==> src/rtl/fetch_if.sv <==
// Fetch-stage bundle: instruction ROM port, decode handshake and control from execute.
interface fetch_if #(
  parameter int unsigned PC_W = 16
);
  localparam int unsigned INSTR_W = 16;

  logic               imem_en;
  logic [PC_W-1:0]    imem_addr;
  logic [INSTR_W-1:0] imem_rdata;
  logic               instr_valid;
  logic               instr_ready;
  logic [INSTR_W-1:0] instr;
  logic [PC_W-1:0]    instr_pc;
  logic               redirect;
  logic [PC_W-1:0]    redirect_pc;
  logic               halt;

  // Fetch unit side
  modport master (
    output imem_en, imem_addr, instr_valid, instr, instr_pc,
    input  imem_rdata, instr_ready, redirect, redirect_pc, halt
  );

  // Environment side: ROM, decode and execute
  modport slave (
    input  imem_en, imem_addr, instr_valid, instr, instr_pc,
    output imem_rdata, instr_ready, redirect, redirect_pc, halt
  );
endinterface

==> src/rtl/fetch_unit.sv <==
// Instruction fetch: owns the PC, reads the synchronous ROM, buffers words in a
// small prefetch FIFO and presents {instr, instr_pc} to decode. Redirects flush
// the FIFO and toggle an epoch bit so the stale ROM response is dropped.
module fetch_unit #(
  parameter int unsigned     PC_W     = 16,
  parameter logic [PC_W-1:0] RESET_PC = '0,
  parameter int unsigned     QDEPTH   = 2
) (
  input  logic     clk,
  input  logic     rst,
  fetch_if.master  bus
);

  localparam int unsigned INSTR_W = 16;
  localparam int unsigned PTR_W   = (QDEPTH > 1) ? $clog2(QDEPTH) : 1;
  localparam int unsigned CNT_W   = $clog2(QDEPTH + 1);
  localparam int unsigned OCC_W   = CNT_W + 1;
  localparam logic [OCC_W-1:0] QDEPTH_OCC = OCC_W'(QDEPTH);

  typedef struct packed {
    logic [INSTR_W-1:0] instr;
    logic [PC_W-1:0]    pc;
  } q_entry_t;

  logic [PC_W-1:0]  fetch_pc_q, fetch_pc_d;
  q_entry_t         mem_q [QDEPTH];
  q_entry_t         mem_d [QDEPTH];
  logic [PTR_W-1:0] head_q, head_d;
  logic [PTR_W-1:0] tail_q, tail_d;
  logic [CNT_W-1:0] count_q, count_d;
  logic             inflight_q, inflight_d;
  logic [PC_W-1:0]  inflight_pc_q, inflight_pc_d;
  logic             inflight_epoch_q, inflight_epoch_d;
  logic             epoch_q, epoch_d;

  logic             q_valid;
  logic             pop;
  logic             push;
  logic             issue;
  logic [OCC_W-1:0] occ;

  // Handshake and issue decisions for this cycle
  always_comb begin
    q_valid = (count_q != '0);
    pop     = q_valid & bus.instr_ready;
    push    = inflight_q & (inflight_epoch_q == epoch_q) & ~bus.redirect;
    // Occupancy after this cycle's pop, counting the read already in flight
    occ     = {1'b0, count_q} + OCC_W'(inflight_q) - OCC_W'(pop);
    issue   = ~rst & ~bus.redirect & ~bus.halt & (occ < QDEPTH_OCC);
  end

  // Next-state: issue, FIFO push/pop, redirect flush
  always_comb begin
    fetch_pc_d       = fetch_pc_q;
    mem_d            = mem_q;
    head_d           = head_q;
    tail_d           = tail_q;
    count_d          = count_q;
    inflight_d       = 1'b0;
    inflight_pc_d    = inflight_pc_q;
    inflight_epoch_d = inflight_epoch_q;
    epoch_d          = epoch_q;

    if (issue) begin
      inflight_d       = 1'b1;
      inflight_pc_d    = fetch_pc_q;
      inflight_epoch_d = epoch_q;
      fetch_pc_d       = fetch_pc_q + PC_W'(1);
    end

    if (bus.redirect) begin
      count_d    = '0;
      head_d     = '0;
      tail_d     = '0;
      epoch_d    = ~epoch_q;
      fetch_pc_d = bus.redirect_pc;
    end else begin
      if (push) begin
        mem_d[tail_q] = '{instr: bus.imem_rdata, pc: inflight_pc_q};
        tail_d        = tail_q + PTR_W'(1);
      end
      if (pop) begin
        head_d = head_q + PTR_W'(1);
      end
      count_d = count_q + CNT_W'(push) - CNT_W'(pop);
    end
  end

  // State registers with synchronous reset
  always_ff @(posedge clk) begin
    if (rst) begin
      fetch_pc_q       <= RESET_PC;
      head_q           <= '0;
      tail_q           <= '0;
      count_q          <= '0;
      inflight_q       <= 1'b0;
      inflight_pc_q    <= '0;
      inflight_epoch_q <= 1'b0;
      epoch_q          <= 1'b0;
      for (int i = 0; i < int'(QDEPTH); i++) begin
        mem_q[i] <= '0;
      end
    end else begin
      fetch_pc_q       <= fetch_pc_d;
      head_q           <= head_d;
      tail_q           <= tail_d;
      count_q          <= count_d;
      inflight_q       <= inflight_d;
      inflight_pc_q    <= inflight_pc_d;
      inflight_epoch_q <= inflight_epoch_d;
      epoch_q          <= epoch_d;
      for (int i = 0; i < int'(QDEPTH); i++) begin
        mem_q[i] <= mem_d[i];
      end
    end
  end

  // ROM strobe and decode-facing outputs
  assign bus.imem_en     = issue;
  assign bus.imem_addr   = fetch_pc_q;
  assign bus.instr_valid = q_valid;
  assign bus.instr       = mem_q[head_q].instr;
  assign bus.instr_pc    = mem_q[head_q].pc;

endmodule

==> src/flat_wrapper.sv <==
// flat-port wrapper written by rule: the top's interface ports become plain ports
module fetch_unit_flat 
#(
  parameter int unsigned     PC_W     = 16,
  parameter logic [PC_W-1:0] RESET_PC = '0,
  parameter int unsigned     QDEPTH   = 2
)
  (clk, rst, bus_imem_en, bus_imem_addr, bus_instr_valid, bus_instr, bus_instr_pc, bus_imem_rdata, bus_instr_ready, bus_redirect, bus_redirect_pc, bus_halt);
  fetch_if #(.PC_W(PC_W)) bus_i ();
  input  logic clk;
  input  logic rst;
  output wire logic [$bits(bus_i.imem_en)-1:0] bus_imem_en;
  output wire logic [$bits(bus_i.imem_addr)-1:0] bus_imem_addr;
  output wire logic [$bits(bus_i.instr_valid)-1:0] bus_instr_valid;
  output wire logic [$bits(bus_i.instr)-1:0] bus_instr;
  output wire logic [$bits(bus_i.instr_pc)-1:0] bus_instr_pc;
  input wire logic [$bits(bus_i.imem_rdata)-1:0] bus_imem_rdata;
  input wire logic [$bits(bus_i.instr_ready)-1:0] bus_instr_ready;
  input wire logic [$bits(bus_i.redirect)-1:0] bus_redirect;
  input wire logic [$bits(bus_i.redirect_pc)-1:0] bus_redirect_pc;
  input wire logic [$bits(bus_i.halt)-1:0] bus_halt;
  assign bus_imem_en = bus_i.imem_en;
  assign bus_imem_addr = bus_i.imem_addr;
  assign bus_instr_valid = bus_i.instr_valid;
  assign bus_instr = bus_i.instr;
  assign bus_instr_pc = bus_i.instr_pc;
  assign bus_i.imem_rdata = bus_imem_rdata;
  assign bus_i.instr_ready = bus_instr_ready;
  assign bus_i.redirect = bus_redirect;
  assign bus_i.redirect_pc = bus_redirect_pc;
  assign bus_i.halt = bus_halt;
  fetch_unit #(.PC_W(PC_W), .RESET_PC(RESET_PC), .QDEPTH(QDEPTH)) u_core (.clk(clk), .rst(rst), .bus(bus_i));
endmodule
==> config.mk <==
export PLATFORM = asap7
export DESIGN_NAME = fetch_unit_flat
export DESIGN_NICKNAME = d
export VERILOG_FILES = /design/src/rtl/fetch_if.sv /design/src/rtl/fetch_unit.sv /design/src/flat_wrapper.sv
export SDC_FILE = /design/constraint.sdc
export NUM_CORES = 1
export LEC_CHECK = 0
export BUFFER_PORTS_ARGS = -buffer_cell BUFx2_ASAP7_75t_R
export CAP_MARGIN = 20
export CORE_MARGIN = 1.2
export CORE_UTILIZATION = 57
export CORNER = BC
export DETAILED_ROUTE_END_ITERATION = 7
export PLACE_DENSITY = 0.78
export SLEW_MARGIN = 15
export SYNTH_ARGS = -nofsm -noshare
export SYNTH_HDL_FRONTEND = slang
export SYNTH_SLANG_ARGS = --single-unit
==> constraint.sdc <==
# times in ps, capacitances in fF
create_clock -name clk -period 274 [get_ports clk]
set_input_delay 27.4 -clock clk [delete_from_list [all_inputs] [get_ports clk]]
set_output_delay 27.4 -clock clk [all_outputs]
set_load 1 [all_outputs]
==> asap7_excerpts/config.mk <==
# Some lines of asap7/config.mk
# A value set with ?= is a default, which the design's own settings replace.
export DONT_USE_CELLS          = *x1p*_ASAP7* *xp*_ASAP7*
export DONT_USE_CELLS          += SDF* ICG*
export IO_PLACER_H             ?= M4
export IO_PLACER_V             ?= M5
export MIN_ROUTING_LAYER       ?= M2
export MIN_CLK_ROUTING_LAYER   ?= M4
export MAX_ROUTING_LAYER       ?= M7
==> asap7_excerpts/tech.lef <==
# Some lines of asap7/lef/asap7_tech_1x_201209.lef
LAYER M1
  TYPE ROUTING ;
  DIRECTION VERTICAL ;
  PITCH 0.036 ;
  WIDTH 0.018 ;
END M1
LAYER M2
  TYPE ROUTING ;
  DIRECTION HORIZONTAL ;
  WIDTH 0.018 ;
  PITCH 0.045 0.036 ;
END M2
LAYER M3
  TYPE ROUTING ;
  DIRECTION VERTICAL ;
  PITCH 0.036 ;
  WIDTH 0.018 ;
END M3
LAYER M4
  TYPE ROUTING ;
  DIRECTION HORIZONTAL ;
  PITCH 0.048 ;
  WIDTH 0.024 ;
END M4
LAYER M5
  TYPE ROUTING ;
  DIRECTION VERTICAL ;
  PITCH 0.048 ;
  WIDTH 0.024 ;
END M5
LAYER M6
  TYPE ROUTING ;
  DIRECTION HORIZONTAL ;
  PITCH 0.064 ;
  WIDTH 0.032 ;
END M6
LAYER M7
  TYPE ROUTING ;
  DIRECTION VERTICAL ;
  PITCH 0.064 ;
  WIDTH 0.032 ;
  TYPE ROUTING ;
  DIRECTION VERTICAL ;
END M7
# Some lines of asap7/lef/asap7sc7p5t_28_R_1x_220121a.lef
SITE asap7sc7p5t
  CLASS CORE ;
  SIZE 0.054 BY 0.270 ;
END asap7sc7p5t
==> asap7_excerpts/setRC.tcl <==
# Some lines of asap7/setRC.tcl
# Resistance in kohm and capacitance in fF, per um of wire. Final timing uses extracted values instead.
set_layer_rc -layer M2 -resistance 4.62311E-02 -capacitance 1.84542E-01
set_layer_rc -layer M3 -resistance 3.63251E-02 -capacitance 1.53955E-01
set_layer_rc -layer M4 -resistance 2.03083E-02 -capacitance 1.89434E-01
set_layer_rc -layer M5 -resistance 1.93005E-02 -capacitance 1.71593E-01
set_layer_rc -layer M6 -resistance 1.18619E-02 -capacitance 1.76146E-01
set_layer_rc -layer M7 -resistance 1.25311E-02 -capacitance 1.47030E-01
set_wire_rc -signal -resistance 3.23151E-02 -capacitance 1.73323E-01
set_wire_rc -clock -resistance 5.13971E-02 -capacitance 1.44549E-01
==> asap7_excerpts/cells.lib <==
/* An excerpt, not the whole library; the values are those that the flow read. Cells: for some kinds
   of gate, the type with the most instances after synthesis of run 1. Some cells of the worst setup
   path after layout of run 1 are included. Some of that path's arcs have their delay table, with
   only the index points near the path's slews and loads. Where several tables fit an arc's edges,
   the slowest sets its delay; tables that set no delay on this path are left out. All files have
   the units and conditions of the first. Everything else is left out. */
/* asap7/lib/NLDM/asap7sc7p5t_AO_RVT_FF_nldm_211120.lib.gz */
library (asap7sc7p5t_AO_RVT_FF_nldm_211120) {
  delay_model : table_lookup;
  capacitive_load_unit (1,ff);
  leakage_power_unit : "1pW";
  time_unit : "1ps";
  voltage_unit : "1V";
  input_threshold_pct_fall : 50;
  input_threshold_pct_rise : 50;
  nom_temperature : 0;
  nom_voltage : 0.77;
  output_threshold_pct_fall : 50;
  output_threshold_pct_rise : 50;
  slew_lower_threshold_pct_fall : 10;
  slew_lower_threshold_pct_rise : 10;
  slew_upper_threshold_pct_fall : 90;
  slew_upper_threshold_pct_rise : 90;
  operating_conditions (PVT_0P77V_0C) {
    process : 1;
    temperature : 0;
    voltage : 0.77;
  }
  lu_table_template (delay_template_7x7_x1) {
    variable_1 : input_net_transition;
    variable_2 : total_output_net_capacitance;
  }
  cell (AO21x1_ASAP7_75t_R) {
    area : 0.08748;
    pin (Y) {
      direction : output;
      function : "(A1 * A2) + (B)";
      timing () {
        related_pin : "B";
        timing_sense : positive_unate;
        timing_type : combinational;
        when : "(!A1 * A2)";
        cell_rise (delay_template_7x7_x1) {
          index_1 ("20, 40");
          index_2 ("2.88, 5.76, 11.52");
          values ( \
            "20.0729, 27.7224, 42.8609", \
            "22.9151, 30.5959, 45.7958" \
          );
        }
      }
    }
    pin (A1) {
      direction : input;
      capacitance : 0.620008;
      rise_capacitance : 0.620008;
      fall_capacitance : 0.611597;
    }
    pin (A2) {
      direction : input;
      capacitance : 0.634173;
      rise_capacitance : 0.634173;
      fall_capacitance : 0.634001;
    }
    pin (B) {
      direction : input;
      capacitance : 0.634463;
      rise_capacitance : 0.626818;
      fall_capacitance : 0.634463;
    }
  }
}
/* asap7/lib/NLDM/asap7sc7p5t_INVBUF_RVT_FF_nldm_220122.lib.gz */
library (asap7sc7p5t_INVBUF_RVT_FF_nldm_211120) {
  lu_table_template (delay_template_7x7_x1) {
    variable_1 : input_net_transition;
    variable_2 : total_output_net_capacitance;
  }
  cell (BUFx2_ASAP7_75t_R) {
    area : 0.0729;
    pin (Y) {
      direction : output;
      function : "A";
      timing () {
        related_pin : "A";
        timing_sense : positive_unate;
        timing_type : combinational;
        cell_rise (delay_template_7x7_x1) {
          index_1 ("40, 80");
          index_2 ("1.44, 2.88");
          values ( \
            "20.8177, 23.184", \
            "25.6039, 28.1015" \
          );
        }
      }
    }
    pin (A) {
      direction : input;
      capacitance : 0.577042;
      rise_capacitance : 0.577042;
      fall_capacitance : 0.576706;
    }
  }
  cell (INVx2_ASAP7_75t_R) {
    area : 0.05832;
    pin (Y) {
      direction : output;
      function : "!A";
      timing () {
        related_pin : "A";
        timing_sense : negative_unate;
        timing_type : combinational;
        cell_rise (delay_template_7x7_x1) {
          index_1 ("10, 20");
          index_2 ("5.76, 11.52, 23.04, 46.08");
          values ( \
            "12.3304, 19.9639, 35.1223, 65.3697", \
            "15.8389, 23.4689, 38.5453, 68.7406" \
          );
        }
      }
    }
    pin (A) {
      direction : input;
      capacitance : 1.32045;
      rise_capacitance : 1.31949;
      fall_capacitance : 1.32045;
    }
  }
}
/* asap7/lib/NLDM/asap7sc7p5t_OA_RVT_FF_nldm_211120.lib.gz */
library (asap7sc7p5t_OA_RVT_FF_nldm_211120) {
  cell (OA211x2_ASAP7_75t_R) {
    area : 0.11664;
    leakage_power () {
      value : 109.87;
    }
    pin (Y) {
      direction : output;
      function : "(A1 * B * C) + (A2 * B * C)";
    }
    pin (A1) {
      direction : input;
      capacitance : 0.541166;
      rise_capacitance : 0.536639;
      fall_capacitance : 0.541166;
    }
    pin (A2) {
      direction : input;
      capacitance : 0.570419;
      rise_capacitance : 0.570067;
      fall_capacitance : 0.570419;
    }
    pin (B) {
      direction : input;
      capacitance : 0.437017;
      rise_capacitance : 0.437017;
      fall_capacitance : 0.430291;
    }
    pin (C) {
      direction : input;
      capacitance : 0.447261;
      rise_capacitance : 0.447261;
      fall_capacitance : 0.439142;
    }
  }
}
/* asap7/lib/NLDM/asap7sc7p5t_SIMPLE_RVT_FF_nldm_211120.lib.gz */
library (asap7sc7p5t_SIMPLE_RVT_FF_nldm_250407) {
  lu_table_template (delay_template_7x7) {
    variable_1 : input_net_transition;
    variable_2 : total_output_net_capacitance;
  }
  cell (AND3x1_ASAP7_75t_R) {
    area : 0.08748;
    pin (Y) {
      direction : output;
      function : "(A * B * C)";
      timing () {
        related_pin : "B";
        timing_sense : positive_unate;
        timing_type : combinational;
        cell_rise (delay_template_7x7) {
          index_1 ("10, 20, 40");
          index_2 ("2.88, 5.76, 11.52");
          values ( \
            "24.7689, 32.771, 48.0234", \
            "26.653, 34.652, 49.9277", \
            "29.5257, 37.6974, 53.023" \
          );
        }
      }
    }
    pin (A) {
      direction : input;
      capacitance : 0.653322;
      rise_capacitance : 0.652422;
      fall_capacitance : 0.653322;
    }
    pin (B) {
      direction : input;
      capacitance : 0.612447;
      rise_capacitance : 0.612447;
      fall_capacitance : 0.601276;
    }
    pin (C) {
      direction : input;
      capacitance : 0.645417;
      rise_capacitance : 0.645417;
      fall_capacitance : 0.633478;
    }
  }
  cell (NAND2x1_ASAP7_75t_R) {
    area : 0.08748;
    cell_leakage_power : 73.0228;
    leakage_power () {
      value : 73.0228;
    }
    pin (Y) {
      direction : output;
      function : "(!A) + (!B)";
    }
    pin (A) {
      direction : input;
      capacitance : 1.07898;
      rise_capacitance : 1.07898;
      fall_capacitance : 1.04531;
    }
    pin (B) {
      direction : input;
      capacitance : 1.08055;
      rise_capacitance : 1.07894;
      fall_capacitance : 1.08055;
    }
  }
  cell (NAND2x2_ASAP7_75t_R) {
    area : 0.1458;
    pin (Y) {
      direction : output;
      function : "(!A) + (!B)";
      timing () {
        related_pin : "B";
        timing_sense : negative_unate;
        timing_type : combinational;
        cell_fall (delay_template_7x7) {
          index_1 ("40, 80, 160");
          index_2 ("1.44, 2.88, 5.76");
          values ( \
            "9.16517, 12.4305, 17.5801", \
            "10.6479, 14.888, 21.7986", \
            "11.4928, 17.1735, 26.2761" \
          );
        }
      }
    }
    pin (A) {
      direction : input;
      capacitance : 2.09909;
      rise_capacitance : 2.09909;
      fall_capacitance : 2.03619;
    }
    pin (B) {
      direction : input;
      capacitance : 2.22176;
      rise_capacitance : 2.21795;
      fall_capacitance : 2.22176;
    }
  }
}
/* asap7/lib/NLDM/asap7sc7p5t_SEQ_RVT_FF_nldm_220123.lib */
library (asap7sc7p5t_SEQ_RVT_FF_nldm_220123) {
  lu_table_template (delay_template_7x7) {
    variable_1 : input_net_transition;
    variable_2 : total_output_net_capacitance;
  }
  cell (DFFHQNx1_ASAP7_75t_R) {
    area : 0.2916;
    leakage_power () {
      value : 150.698;
    }
    pin (QN) {
      direction : output;
      function : "IQN";
      timing () {
        related_pin : "CLK";
        timing_sense : non_unate;
        timing_type : rising_edge;
        cell_rise (delay_template_7x7) {
          index_1 ("20, 40");
          index_2 ("2.88, 5.76");
          values ( \
            "46.6707, 55.7888", \
            "50.3807, 59.4977" \
          );
        }
      }
    }
    pin (CLK) {
      direction : input;
      capacitance : 0.52201;
      rise_capacitance : 0.517449;
      fall_capacitance : 0.52201;
    }
    pin (D) {
      direction : input;
      capacitance : 0.62135;
      rise_capacitance : 0.62135;
      fall_capacitance : 0.619256;
    }
    ff (IQN,IQNN) {
      clocked_on : "CLK";
      next_state : "!D";
    }
  }
}
Use of the excerpt's cells after synthesis of run 1

Instances and area:

| cell type                     | number | area (µm²) |
|---|---|---|
| DFFHQNx1                      | 103    | 30.035 |
| NAND2x1                       | 92     | 8.048 |
| OA211x2                       | 81     | 9.448 |
| BUFx2                         | 40     | 2.916 |
| AO21x1                        | 14     | 1.225 |
| AND3x1                        | 10     | 0.875 |
| NAND2x2                       | 1      | 0.146 |
| INVx2                         | 1      | 0.058 |
| types not in the excerpt (29) | 222    | 19.173 |
| total                         | 564    | 71.923 |

Cell delays on the worst setup path of the routed design of run 1

Extracted parasitics: loads include the wires, and delays are computed at the effective capacitance, not at the whole load.

Kind: register to output
Launch clock arrival: 47.2 ps

Arcs:

| cell type | timing arc | edges      | wire delay to the input (ps) | input transition (ps) | fanout | load (fF) | cell delay (ps) | arrival at the output (ps) |
|---|---|---|---|---|---|---|---|---|
| DFFHQNx1  | CLK->QN    | rise->rise | 0.0                          | 20.7                  | 6      | 5.16      | 53.8            | 101.0 |
| AO21x1    | B->Y       | rise->rise | 0.4                          | 40.0                  | 3      | 3.52      | 24.5            | 125.9 |
| AND3x1    | B->Y       | rise->rise | 0.2                          | 24.9                  | 7      | 7.19      | 38.7            | 164.8 |
| NAND2x2   | B->Y       | rise->fall | 1.0                          | 48.4                  | 2      | 2.09      | 11.0            | 176.8 |
| INVx2     | A->Y       | fall->rise | 0.1                          | 15.2                  | 24     | 19.97     | 31.6            | 208.6 |
| BUFx2     | A->Y       | rise->rise | 1.3                          | 65.2                  | 1      | 1.28      | 23.5            | 233.4 |

Arrival time: 233.5 ps
Required time: 246.6 ps
Slack: 13.1 ps

==> flow_summary_export.csv, run 1 <==
group,metric,value,unit
logic_synthesis,synth_top_area_frac,0.418,
sta,fin_hold_ws,3.07,ps
floorplanning,die_area,186,sq um
cts,cts_tree,"built",
cts,clock_latency,49,ps
floorplanning,coreArea,124,sq um
floorplanning,start_util,0.581,
min_path,holdPathStages,3,
cts,root_buffer,"BUFx4",
detailed_routing,wirelength,1320,microns
logic_synthesis,synthFlopType,"DFFHQNx1",
min_path,min_from,"bus_redirect_pc[14]",
pwr,clkPwrFrac,0.336,
global_routing,grt_pass1_wl,2160,microns
outcome,status,"completed",
pwr,powerDensity,13600,nW/um^2
worst_setup_path,r2r_setup_slack,48,ps
detailed_routing,route.detailed.drc,0,
logic_synthesis,avgSynthCellArea,0.128,sq um
floorplanning,die_height,13.6,microns
logic_synthesis,ys_types,37,
final_layout,drive_above_1_share,0.444,
sta,slew_violations,0,
sta,setup_viol,0,
detailed_routing,ant_nets,0,
worst_setup_path,crit_buf_inv,2,
placed_design,dp_hpwl,933,microns
logic_synthesis,ys_seq_area_frac,0.418,
detailed_routing,viasPerCell,6.95,
detailed_routing,first_pass_iters,4,
min_path,hold_class,"in2reg",
logic_synthesis,ys_warn_count,1,
worst_setup_path,crit_chain,"AO21x1 -> AND3x1 -> NAND2x2 -> INVx2 -> BUFx2",
global_routing,grt_util_all_layers,0.0883,
cts,clk_pin_slew_worst_paths,22,ps
logic_synthesis,syn_nets,601,
placed_design,placed_area,78.4,sq um
worst_setup_path,crit_fanout,24,
worst_setup_path,r2r-end,"u_core.bus.imem_addr[15]",
sta,tns,0,ps
global_routing,grt_remaining_overflow,0,
final_layout,finalInstanceArea,82.2,sq um
sta,finalCritPeriodShare,0.952,
worst_setup_path,cpPeakStageDelay,54,ps
pwr,p_int,0.852,mW
sta,rsz0062_at_grt,"no",
final_layout,areaGrowthSynthToFinish,14.3,%
worst_setup_path,start_kind,"flip-flop",
final_layout,diodes,0,
sta,final_hold_viol_count,0,
logic_synthesis,async_reset_ff_frac,0,
detailed_routing,num_vias,5146,
floorplanning,ios,87,
cts,cts.sinks,103,
detailed_routing,first_iter_violations,144,
sta,setup_slack,13.1,ps
pwr,ir_worst_vdd,6.63,mV
worst_setup_path,critical_path_arrival,234,ps
placed_design,gp_congestion,0.512,
cts,htreeDepth,3,
worst_setup_path,worstSetupPathType,"reg2out",
pwr,power_frac_comb,0.123,
cts,clock_path_buffers,2,
worst_setup_path,cp_data_required_time,247,ps
pwr,p_leak,53.9,nW
placed_design,pre_cts_ws,47.3,ps
sta,fin_skew,3.30,ps
global_routing,grt_start_max_net_pins,74,
flow_run,maxCapViolCount,0,
logic_synthesis,synth_area,71.9,sq um
cts,post_cts_resized,0,
sta,finalCriticalPeriod,261,ps
final_layout,fillCellCount,670,
sta,max-slew-margin-rel,0.595,
pwr,power.share.sequential,0.541,
placed_design,numPortBuffers,86,
global_routing,grt_pass1_vias,4731,
logic_synthesis,synth.most_common_cell,"DFFHQNx1",
logic_synthesis,synth_area_leaders,"DFFHQNx1 (42%), OA211x2 (13%), NAND2x1 (11%)",
min_path,hold_path_end,"u_core.bus.imem_addr[14]",
cts,cts_made_buffers,9,
logic_synthesis,synth_common_cells,"DFFHQNx1 (103), NAND2x1 (92), OA211x2 (81), INVx1 (71), OA21x2 (46)",
logic_synthesis,syn_inst,564,
worst_setup_path,setup.worst_path.end_class,"output port",
pwr,netSwitchingPower,0.264,mW
worst_setup_path,cp_top_family,"buffers and inverters",
worst_setup_path,worstReg2RegStart,"u_core.bus.imem_addr[2]",
logic_synthesis,synth_top_cell_by_area,"DFFHQNx1",
sta,max_freq,3830,MHz
floorplanning,rows,41,
floorplanning,fp.dieW,13.6,microns
pwr,swShare,0.236,
logic_synthesis,ys_ff_latch,103,
final_layout,fin_nets,690,
worst_setup_path,r2r_cells,5,
detailed_routing,wl_per_cell,1.78,microns
worst_setup_path,slowest_stage,"DFFHQNx1",
sta,tightestPinTransition,130,ps
-- registers in the layout, indices dropped and copies added (netlist names) --
signal / cells
u_core.inflight_q: 1
u_core.head_q: 1
u_core.epoch_q: 1
u_core.inflight_pc_q: 16
u_core.count_q: 2
u_core.inflight_epoch_q: 1
u_core.tail_q: 1
u_core.bus.imem_addr: 16
u_core.mem_q: 64
-- power by group through the flow --
stage	clock [mW]	sequential [mW]	combinational [mW]
floorplan	0	0.624	0.0981
global placement	0	0.626	0.129
detailed placement	0	0.626	0.130
CTS	0.377	0.604	0.137
global route	0.395	0.605	0.144
finish	0.375	0.604	0.137
-- placed cells by master (no fill, tap or decap), drive strengths merged, types with 3 or more instances in the layout --
| cell type | count |
|---|---|
| NAND2 | 93 |
| AO21 | 14 |
| AOI21 | 6 |
| OA211 | 81 |
| INV | 72 |
| OAI21 | 3 |
| AND2 | 4 |
| DFFHQN | 103 |
| BUF | 139 |
| OR3 | 32 |
| XNOR2 | 5 |
| OA21 | 46 |
| AND3 | 10 |
| OAI22 | 3 |
| AO22 | 4 |
| OR4 | 4 |
| NOR2 | 15 |
| OR2 | 7 |
-- metal layers --
| layer | wire length [microns] | vias up | track usage |
|---|---|---|---|
| M1 | - | 2088 | - |
| M2 | 526 | 2723 | 0.211 |
| M3 | 613 | 283 | 0.166 |
| M4 | 133 | 52 | 0.0294 |
| M5 | 43 | 0 | 0.0261 |
| M6 | 0 | 0 | 0 |
| M7 | 0 | - | 0 |
-- kinds of logic after synthesis --
| kind of cell | after synthesis | synth area share |
|---|---|---|
| and+or+nand+nor | 172 | 0.216 |
| DFF | 103 | 0.418 |
| AOI/OAI and AO/OA | 165 | 0.258 |
| xor gates and xnor gates | 7 | 0.0156 |
| buffers and inverters | 117 | 0.0930 |
-- how the worst max path moves through the flow --
stage                                        from                       end  slack (ps)  depth (start not counted)
after floorplan           u_core.bus.imem_addr[1]  u_core.bus.imem_addr[15]          61                          7
after global placement    u_core.bus.imem_addr[2]  u_core.bus.imem_addr[15]          50                          5
after detailed placement  u_core.bus.imem_addr[2]  u_core.bus.imem_addr[15]          47                          5
after CTS                       u_core.count_q[1]               bus_imem_en          13                          5
after global routing            u_core.count_q[1]               bus_imem_en           4                          5
final                           u_core.count_q[1]               bus_imem_en          13                          5
-- per-stage QoR --
step / util / cells / power [mW]
2_1_floorplan: - / 564 / 0.722
3_3_place_gp: 0.634 / 701 / 0.755
3_5_place_dp: 0.634 / 701 / 0.757
4_1_cts: 0.663 / 738 / 1.12
5_1_grt: 0.664 / 740 / 1.14
6_report: 0.664 / 740 / 1.12
-- tightest hold or removal path, stage by stage --
cell,delay (ps)
BUFx2,10
AO32x1,13
AO22x1,15
-- area by class of cell --
cell class	instances	area [sq um]	area share
well taps	82	2.39	0.0291
clock buffers	16	2.13	0.0259
inverters	72	3.16	0.0385
multi-input cells	344	35.2	0.428
repair buffers	123	9.29	0.113
flip-flops and latches	103	30.0	0.365
-- timing repair --
action / 4_1_cts / 5_1_grt
endpoints found under the setup margin: 0 / 0
hold buffers: 21 / 2
setup buffers: 0 / 0
hold endpoints to repair: 20 / 2
(Power assumes the default switching activity.)
==> run 2: changes to the inputs <==
--- a/config.mk
+++ b/config.mk
@@ -5,8 +5,9 @@
 export SDC_FILE = /design/constraint.sdc
 export NUM_CORES = 1
 export LEC_CHECK = 0
-export BUFFER_PORTS_ARGS = -buffer_cell BUFx2_ASAP7_75t_R
+export BUFFER_PORTS_ARGS = -buffer_cell BUFx3_ASAP7_75t_R
 export CAP_MARGIN = 20
+export CORE_ASPECT_RATIO = 1.2
 export CORE_MARGIN = 1.2
 export CORE_UTILIZATION = 57
 export CORNER = BC
==> flow_summary_export.csv, run 2 (synthesis results as in run 1) <==
group,metric,value,unit
cts,clock_latency,49,ps
cts,cts.sinks,103,
sta,slew_violations,0,
final_layout,fin_cells,752,
detailed_routing,wl_per_cell,1.76,microns
sta,max_freq,3860,MHz
worst_setup_path,cp_top_family,"flip-flops",
cts,cts_tree,"built",
detailed_routing,first_pass_iters,4,
pwr,powerDensity,13700,nW/um^2
global_routing,grt_util_all_layers,0.0872,
pwr,power.share.sequential,0.524,
outcome,status,"completed",
global_routing,grt_remaining_overflow,0,
pwr,swShare,0.235,
floorplanning,ios,87,
final_layout,fin_nets,694,
worst_setup_path,r2r_setup_slack,39,ps
cts,clk_pin_slew_worst_paths,21,ps
sta,tightestPinTransition,126,ps
detailed_routing,route.detailed.drc,0,
worst_setup_path,crit_buf_inv,2,
sta,setup_slack,14.9,ps
worst_setup_path,setup.worst_path.end_class,"output port",
detailed_routing,ant_nets,0,
placed_design,dp_hpwl,920,microns
final_layout,fillCellCount,678,
placed_design,numPortBuffers,86,
detailed_routing,wirelength,1320,microns
floorplanning,rows,45,
floorplanning,coreArea,124,sq um
sta,fin_skew,3.03,ps
floorplanning,start_util,0.580,
sta,max-slew-margin-rel,0.607,
final_layout,largest_reg_flops,64,
placed_design,placed_cells,709,
detailed_routing,num_vias,5196,
placed_design,gp_congestion,0.530,
cts,htreeDepth,3,
pwr,netSwitchingPower,0.271,mW
global_routing,grt_pass1_wl,2170,microns
final_layout,layout_common_cells,"DFFHQNx1 (102), BUFx3 (100), NAND2x1 (92)",
cts,root_buffer,"BUFx4",
cts,cts_made_buffers,9,
detailed_routing,viasPerCell,6.91,
sta,finalCriticalPeriod,259,ps
final_layout,final_common_cell,"DFFHQNx1",
worst_setup_path,start_kind,"flip-flop",
sta,setup_viol,0,
pwr,p_int,0.880,mW
pwr,p_leak,56.5,nW
worst_setup_path,worstSetupPathType,"reg2out",
worst_setup_path,crit_chain,"AO21x1 -> AND3x1 -> NAND2x2 -> INVx2 -> BUFx3",
worst_setup_path,critical_path_arrival,232,ps
global_routing,grt_start_max_net_pins,74,
global_routing,grt_pass1_vias,4808,
pwr,ir_worst_vdd,5.03,mV
sta,finalCritPeriodShare,0.946,
worst_setup_path,slowest_stage,"DFFHQNx1",
sta,tns,0,ps
sta,rsz0062_at_grt,"no",
sta,final_hold_viol_count,0,
min_path,hold_class,"in2reg",
pwr,clkPwrFrac,0.348,
floorplanning,die_height,14.7,microns
placed_design,pre_cts_ws,46.4,ps
cts,cts_setup_buffers,0,
final_layout,multiInputGateArea,35.2,sq um
final_layout,regMostFlops,"u_core.mem_q",
final_layout,drive_above_1_share,0.447,
worst_setup_path,cpPeakStageDelay,54,ps
final_layout,finalInstanceArea,84.1,sq um
pwr,power_frac_comb,0.128,
final_layout,regArea,30.0,sq um
detailed_routing,first_iter_violations,123,
floorplanning,fp.dieW,12.7,microns
final_layout,areaGrowthSynthToFinish,16.9,%
floorplanning,die_area,186,sq um
pwr,total_power,1.15,mW
flow_run,maxCapViolCount,0,
cts,clock_path_buffers,2,
worst_setup_path,crit_fanout,24,
final_layout,diodes,0,
placed_design,placed_area,79.8,sq um
worst_setup_path,cp_data_required_time,247,ps
-- run 2: changes by cell type in the layout (fill, tap and decap cells not counted), sizes merged --
cell | previous run | this run
BUF | 139 | 141
INV | 72 | 74
-- run 2: repair_timing --
item / in CTS / in global routing
gates resized for setup: 0 / 0
hold endpoints to repair: 22 / 2
hold buffers: 25 / 2
-- run 2: path summary, 6_finish.rpt --
kind	from	endpoint	cells past startpoint
setup reg to reg	u_core.bus.imem_addr[2]	u_core.bus.imem_addr[13]	6
setup / recovery	u_core.count_q[1]	bus_imem_en	5
hold reg to reg	u_core.inflight_pc_q[8]	u_core.mem_q[8]	2
hold / removal	bus_redirect_pc[8]	u_core.bus.imem_addr[8]	4
-- run 2: stage by stage --
step	utilization	hold WS, ps
finish	0.678	2.98
CTS	0.677	0.0342
floorplan	-	29.7
global placement	0.643	41.8
global route	0.678	0.148
detailed placement	0.643	42.0
-- run 2: per-layer routing --
metal,global-route usage,wire length (microns),up-vias,part of all wire
M7,0,0,-,0
M6,0,0,0,0
M5,0.0267,41,0,0.031
M4,0.0298,128,47,0.097
M3,0.180,653,281,0.49
M2,0.187,502,2772,0.38
M1,-,-,2096,-
-- run 2: layout make-up --
| class | count | area share |
|---|---|---|
| repair buffers | 127 | 0.127 |
| clock buffers | 14 | 0.0253 |
| multi-input cells | 344 | 0.419 |
| well taps | 90 | 0.0312 |
| clock inverters | 2 | 0.00208 |
| inverters | 72 | 0.0376 |
| flip-flops and latches | 103 | 0.358 |
-- run 2: power groups by stage --
stage | Clock (mW) | Sequential (mW) | Combinational (mW)
floorplan | 0 | 0.624 | 0.0981
global placement | 0 | 0.626 | 0.137
detailed placement | 0 | 0.626 | 0.138
CTS | 0.403 | 0.604 | 0.147
global route | 0.418 | 0.605 | 0.154
finish | 0.400 | 0.604 | 0.147
-- run 2: worst reg2reg max path, stage by stage (launching register included) --
cell,delay (ps)
DFFHQNx1,48
OR4x1,40
OR5x1,66
OA21x2,29
OR3x1,22
AOI21x1,8
BUFx2,15
==> run 3: changes to the inputs <==
--- a/config.mk
+++ b/config.mk
@@ -5,14 +5,16 @@
 export SDC_FILE = /design/constraint.sdc
 export NUM_CORES = 1
 export LEC_CHECK = 0
+export ABC_AREA = 1
 export BUFFER_PORTS_ARGS = -buffer_cell BUFx3_ASAP7_75t_R
 export CAP_MARGIN = 20
 export CORE_ASPECT_RATIO = 1.2
 export CORE_MARGIN = 1.2
-export CORE_UTILIZATION = 57
+export CORE_UTILIZATION = 58
 export CORNER = BC
 export DETAILED_ROUTE_END_ITERATION = 7
-export PLACE_DENSITY = 0.78
+export HOLD_SLACK_MARGIN = 6.0
+export PLACE_DENSITY = 0.79
 export SLEW_MARGIN = 15
 export SYNTH_ARGS = -nofsm -noshare
 export SYNTH_HDL_FRONTEND = slang
==> flow_summary_export.csv, run 3 <==
group,metric,value,unit
outcome,status,"completed",
global_routing,grt_pass1_wl,2140,microns
worst_setup_path,crit_fanout,45,
placed_design,numPortBuffers,86,
detailed_routing,first_iter_violations,62,
cts,clk_pin_slew_worst_paths,22,ps
pwr,powerDensity,12500,nW/um^2
logic_synthesis,ys_types,30,
detailed_routing,ant_nets,0,
cts,cts.sinks,103,
worst_setup_path,cpPeakStageDelay,51,ps
cts,root_buffer,"BUFx4",
cts,cts_made_buffers,9,
logic_synthesis,synth_top_cell_by_area,"DFFHQNx1",
sta,finalCritPeriodShare,0.890,
cts,clock_latency,49,ps
logic_synthesis,synth_top_area_frac,0.411,
logic_synthesis,synthFlopType,"DFFHQNx1",
detailed_routing,route.detailed.drc,0,
pwr,ir_worst_vdd,5.13,mV
floorplanning,fp.dieW,12.7,microns
floorplanning,coreArea,124,sq um
logic_synthesis,synth_area_leaders,"DFFHQNx1 (41%), AOI21x1 (19%), OA21x2 (9.8%)",
worst_setup_path,critical_path_arrival,216,ps
floorplanning,ios,87,
sta,setup_viol,0,
logic_synthesis,syn_nets,577,
pwr,power.share.sequential,0.547,
final_layout,areaGrowthSynthToFinish,20.7,%
floorplanning,die_area,186,sq um
sta,max-slew-margin-rel,0.569,
sta,max_freq,4100,MHz
placed_design,gp_congestion,0.535,
worst_setup_path,crit_start,"u_core.count_q[0]",
worst_setup_path,worstReg2RegStart,"u_core.count_q[0]",
floorplanning,die_height,14.7,microns
detailed_routing,wl_per_cell,1.66,microns
worst_setup_path,r2r_setup_slack,59,ps
final_layout,fillCellCount,646,
global_routing,grt_util_all_layers,0.0856,
final_layout,fin_nets,715,
worst_setup_path,slowest_stage,"DFFHQNx1",
final_layout,fin_cells,772,
sta,tns,0,ps
worst_setup_path,crit_buf_inv,2,
sta,final_hold_viol_count,0,
placed_design,placed_area,81.7,sq um
floorplanning,rows,45,
pwr,power_frac_comb,0.151,
sta,slew_violations,0,
final_layout,regMostFlops,"u_core.mem_q",
pwr,p_int,0.821,mW
pwr,swShare,0.253,
final_layout,final_common_cell,"AOI21x1",
logic_synthesis,avgSynthCellArea,0.135,sq um
sta,rsz0062_at_grt,"no",
floorplanning,start_util,0.590,
worst_setup_path,cp_num_cells,5,
detailed_routing,wirelength,1280,microns
worst_setup_path,cp_data_required_time,247,ps
sta,fin_skew,3.45,ps
cts,cts_tree,"built",
worst_setup_path,worstSetupPathType,"reg2out",
pwr,p_leak,58.5,nW
sta,finalCriticalPeriod,244,ps
worst_setup_path,cp_top_family,"buffers and inverters",
flow_run,maxCapViolCount,0,
worst_setup_path,start_kind,"flip-flop",
placed_design,placed_cells,691,
logic_synthesis,async_reset_ff_frac,0,
worst_setup_path,crit_chain,"OR2x2 -> AOI21x1 -> NOR2x2 -> BUFx6f -> BUFx3",
global_routing,grt_pass1_vias,4780,
final_layout,largest_reg_flops,64,
final_layout,diodes,0,
final_layout,finalInstanceArea,88.3,sq um
worst_setup_path,crit_path_end,"bus_imem_en",
logic_synthesis,synth_common_cells,"AOI21x1 (119), DFFHQNx1 (103), OA21x2 (70), INVx1 (45), AND2x2 (39)",
pwr,clkPwrFrac,0.303,
placed_design,dp_hpwl,910,microns
detailed_routing,num_vias,5022,
logic_synthesis,ys_seq_area_frac,0.411,
cts,cts_setup_buffers,0,
global_routing,grt_remaining_overflow,0,
min_path,hold_class,"in2reg",
worst_setup_path,setup.worst_path.end_class,"output port",
logic_synthesis,syn_inst,540,
logic_synthesis,synth.most_common_cell,"AOI21x1",
logic_synthesis,synth_area,73.1,sq um
cts,hold_buffers,66,
logic_synthesis,ys_ff_latch,103,
cts,htreeDepth,3,
cts,clock_path_buffers,2,
detailed_routing,first_pass_iters,2,
worst_setup_path,r2r_cells,7,
cts,post_cts_resized,0,
sta,tightestPinTransition,138,ps
global_routing,grt_start_max_net_pins,69,
worst_setup_path,r2r-end,"u_core.bus.imem_addr[9]",
final_layout,layout_common_cells,"AOI21x1 (119), DFFHQNx1 (103), BUFx3 (90)",
final_layout,drive_above_1_share,0.469,
detailed_routing,viasPerCell,6.51,
logic_synthesis,ys_warn_count,1,
pwr,netSwitchingPower,0.279,mW
## run 3: cell types whose count changed in the layout (fill, tap and decap cells not counted), sizes merged, moves of 5 or more
| cell | change |
|---|---|
| AOI22 | +9 |
| NAND2 | -57 |
| BUF | +37 |
| OAI21 | +5 |
| OR3 | -32 |
| OR2 | -6 |
| NOR2 | +10 |
| OA211 | -64 |
| XNOR2 | -5 |
| AND2 | +35 |
| AO21 | -8 |
| AOI21 | +113 |
| OA21 | +24 |
| INV | -25 |
## run 3: logic make-up (layout without fill, tap and decap cells)
family                 after synthesis  after routing  share of synthesized area
AO/OA/AOI/OAI                      232            232                      0.358
XOR/XNOR                             5              5                     0.0110
buffers and inverters               85            227                     0.0734
flip-flops                         103            103                      0.411
AND/OR/NAND/NOR                    115            115                      0.147
## run 3: worst min-delay path, delay by kind of cell
family | cells | cell delay (ps)
buffers and inverters | 2 | 18
and+or+nand+nor | 2 | 25
## run 3: cell type report
class,count,area (sq um),share of cell area
Tap cell,90,2.62,0.0297
Sequential cell,103,30.0,0.340
Inverter,47,2.08,0.0236
Clock inverter,2,0.146,0.00165
Timing Repair Buffer,165,14.0,0.158
Multi-Input combinational cell,352,37.8,0.428
Clock buffer,13,1.62,0.0183
## run 3: power groups by stage
stage	sequential, mW	combinational, mW	clock [mW]
6_report	0.601	0.166	0.333
5_1_grt	0.602	0.174	0.350
4_1_cts	0.601	0.166	0.335
3_5_place_dp	0.624	0.145	0
3_3_place_gp	0.624	0.144	0
2_1_floorplan	0.622	0.104	0
## run 3: routing by layer
| metal | GRT usage | wire length, microns | up-vias |
|---|---|---|---|
| M1 | - | - | 2090 |
| M2 | 0.186 | 508 | 2669 |
| M3 | 0.174 | 628 | 222 |
| M4 | 0.0268 | 100 | 41 |
| M5 | 0.0298 | 42 | 0 |
| M6 | 0 | 0 | 0 |
| M7 | 0 | 0 | - |
## run 3: metrics by stage
stage	hold WS, ps	total power [mW]	utilization	setup WS, ps
2_1_floorplan	30.3	0.726	-	87.6
3_3_place_gp	41.9	0.767	0.659	58.6
3_5_place_dp	42.4	0.769	0.659	55.2
4_1_cts	6.22	1.10	0.712	27.8
5_1_grt	6.38	1.13	0.712	19.7
6_report	8.11	1.10	0.712	30.2
## run 3: how the worst min path moves through the flow
stage	startpoint	endpoint	slack (ps)	depth (start not counted)
3_5_place_dp	bus_redirect_pc[10]	u_core.bus.imem_addr[10]	42	3
3_3_place_gp	bus_redirect_pc[4]	u_core.bus.imem_addr[4]	42	3
5_1_grt	rst	u_core.bus.imem_addr[4]	6	3
2_1_floorplan	bus_redirect_pc[4]	u_core.bus.imem_addr[4]	30	2
6_report	bus_halt	u_core.inflight_q	8	4
4_1_cts	rst	u_core.bus.imem_addr[2]	6	3
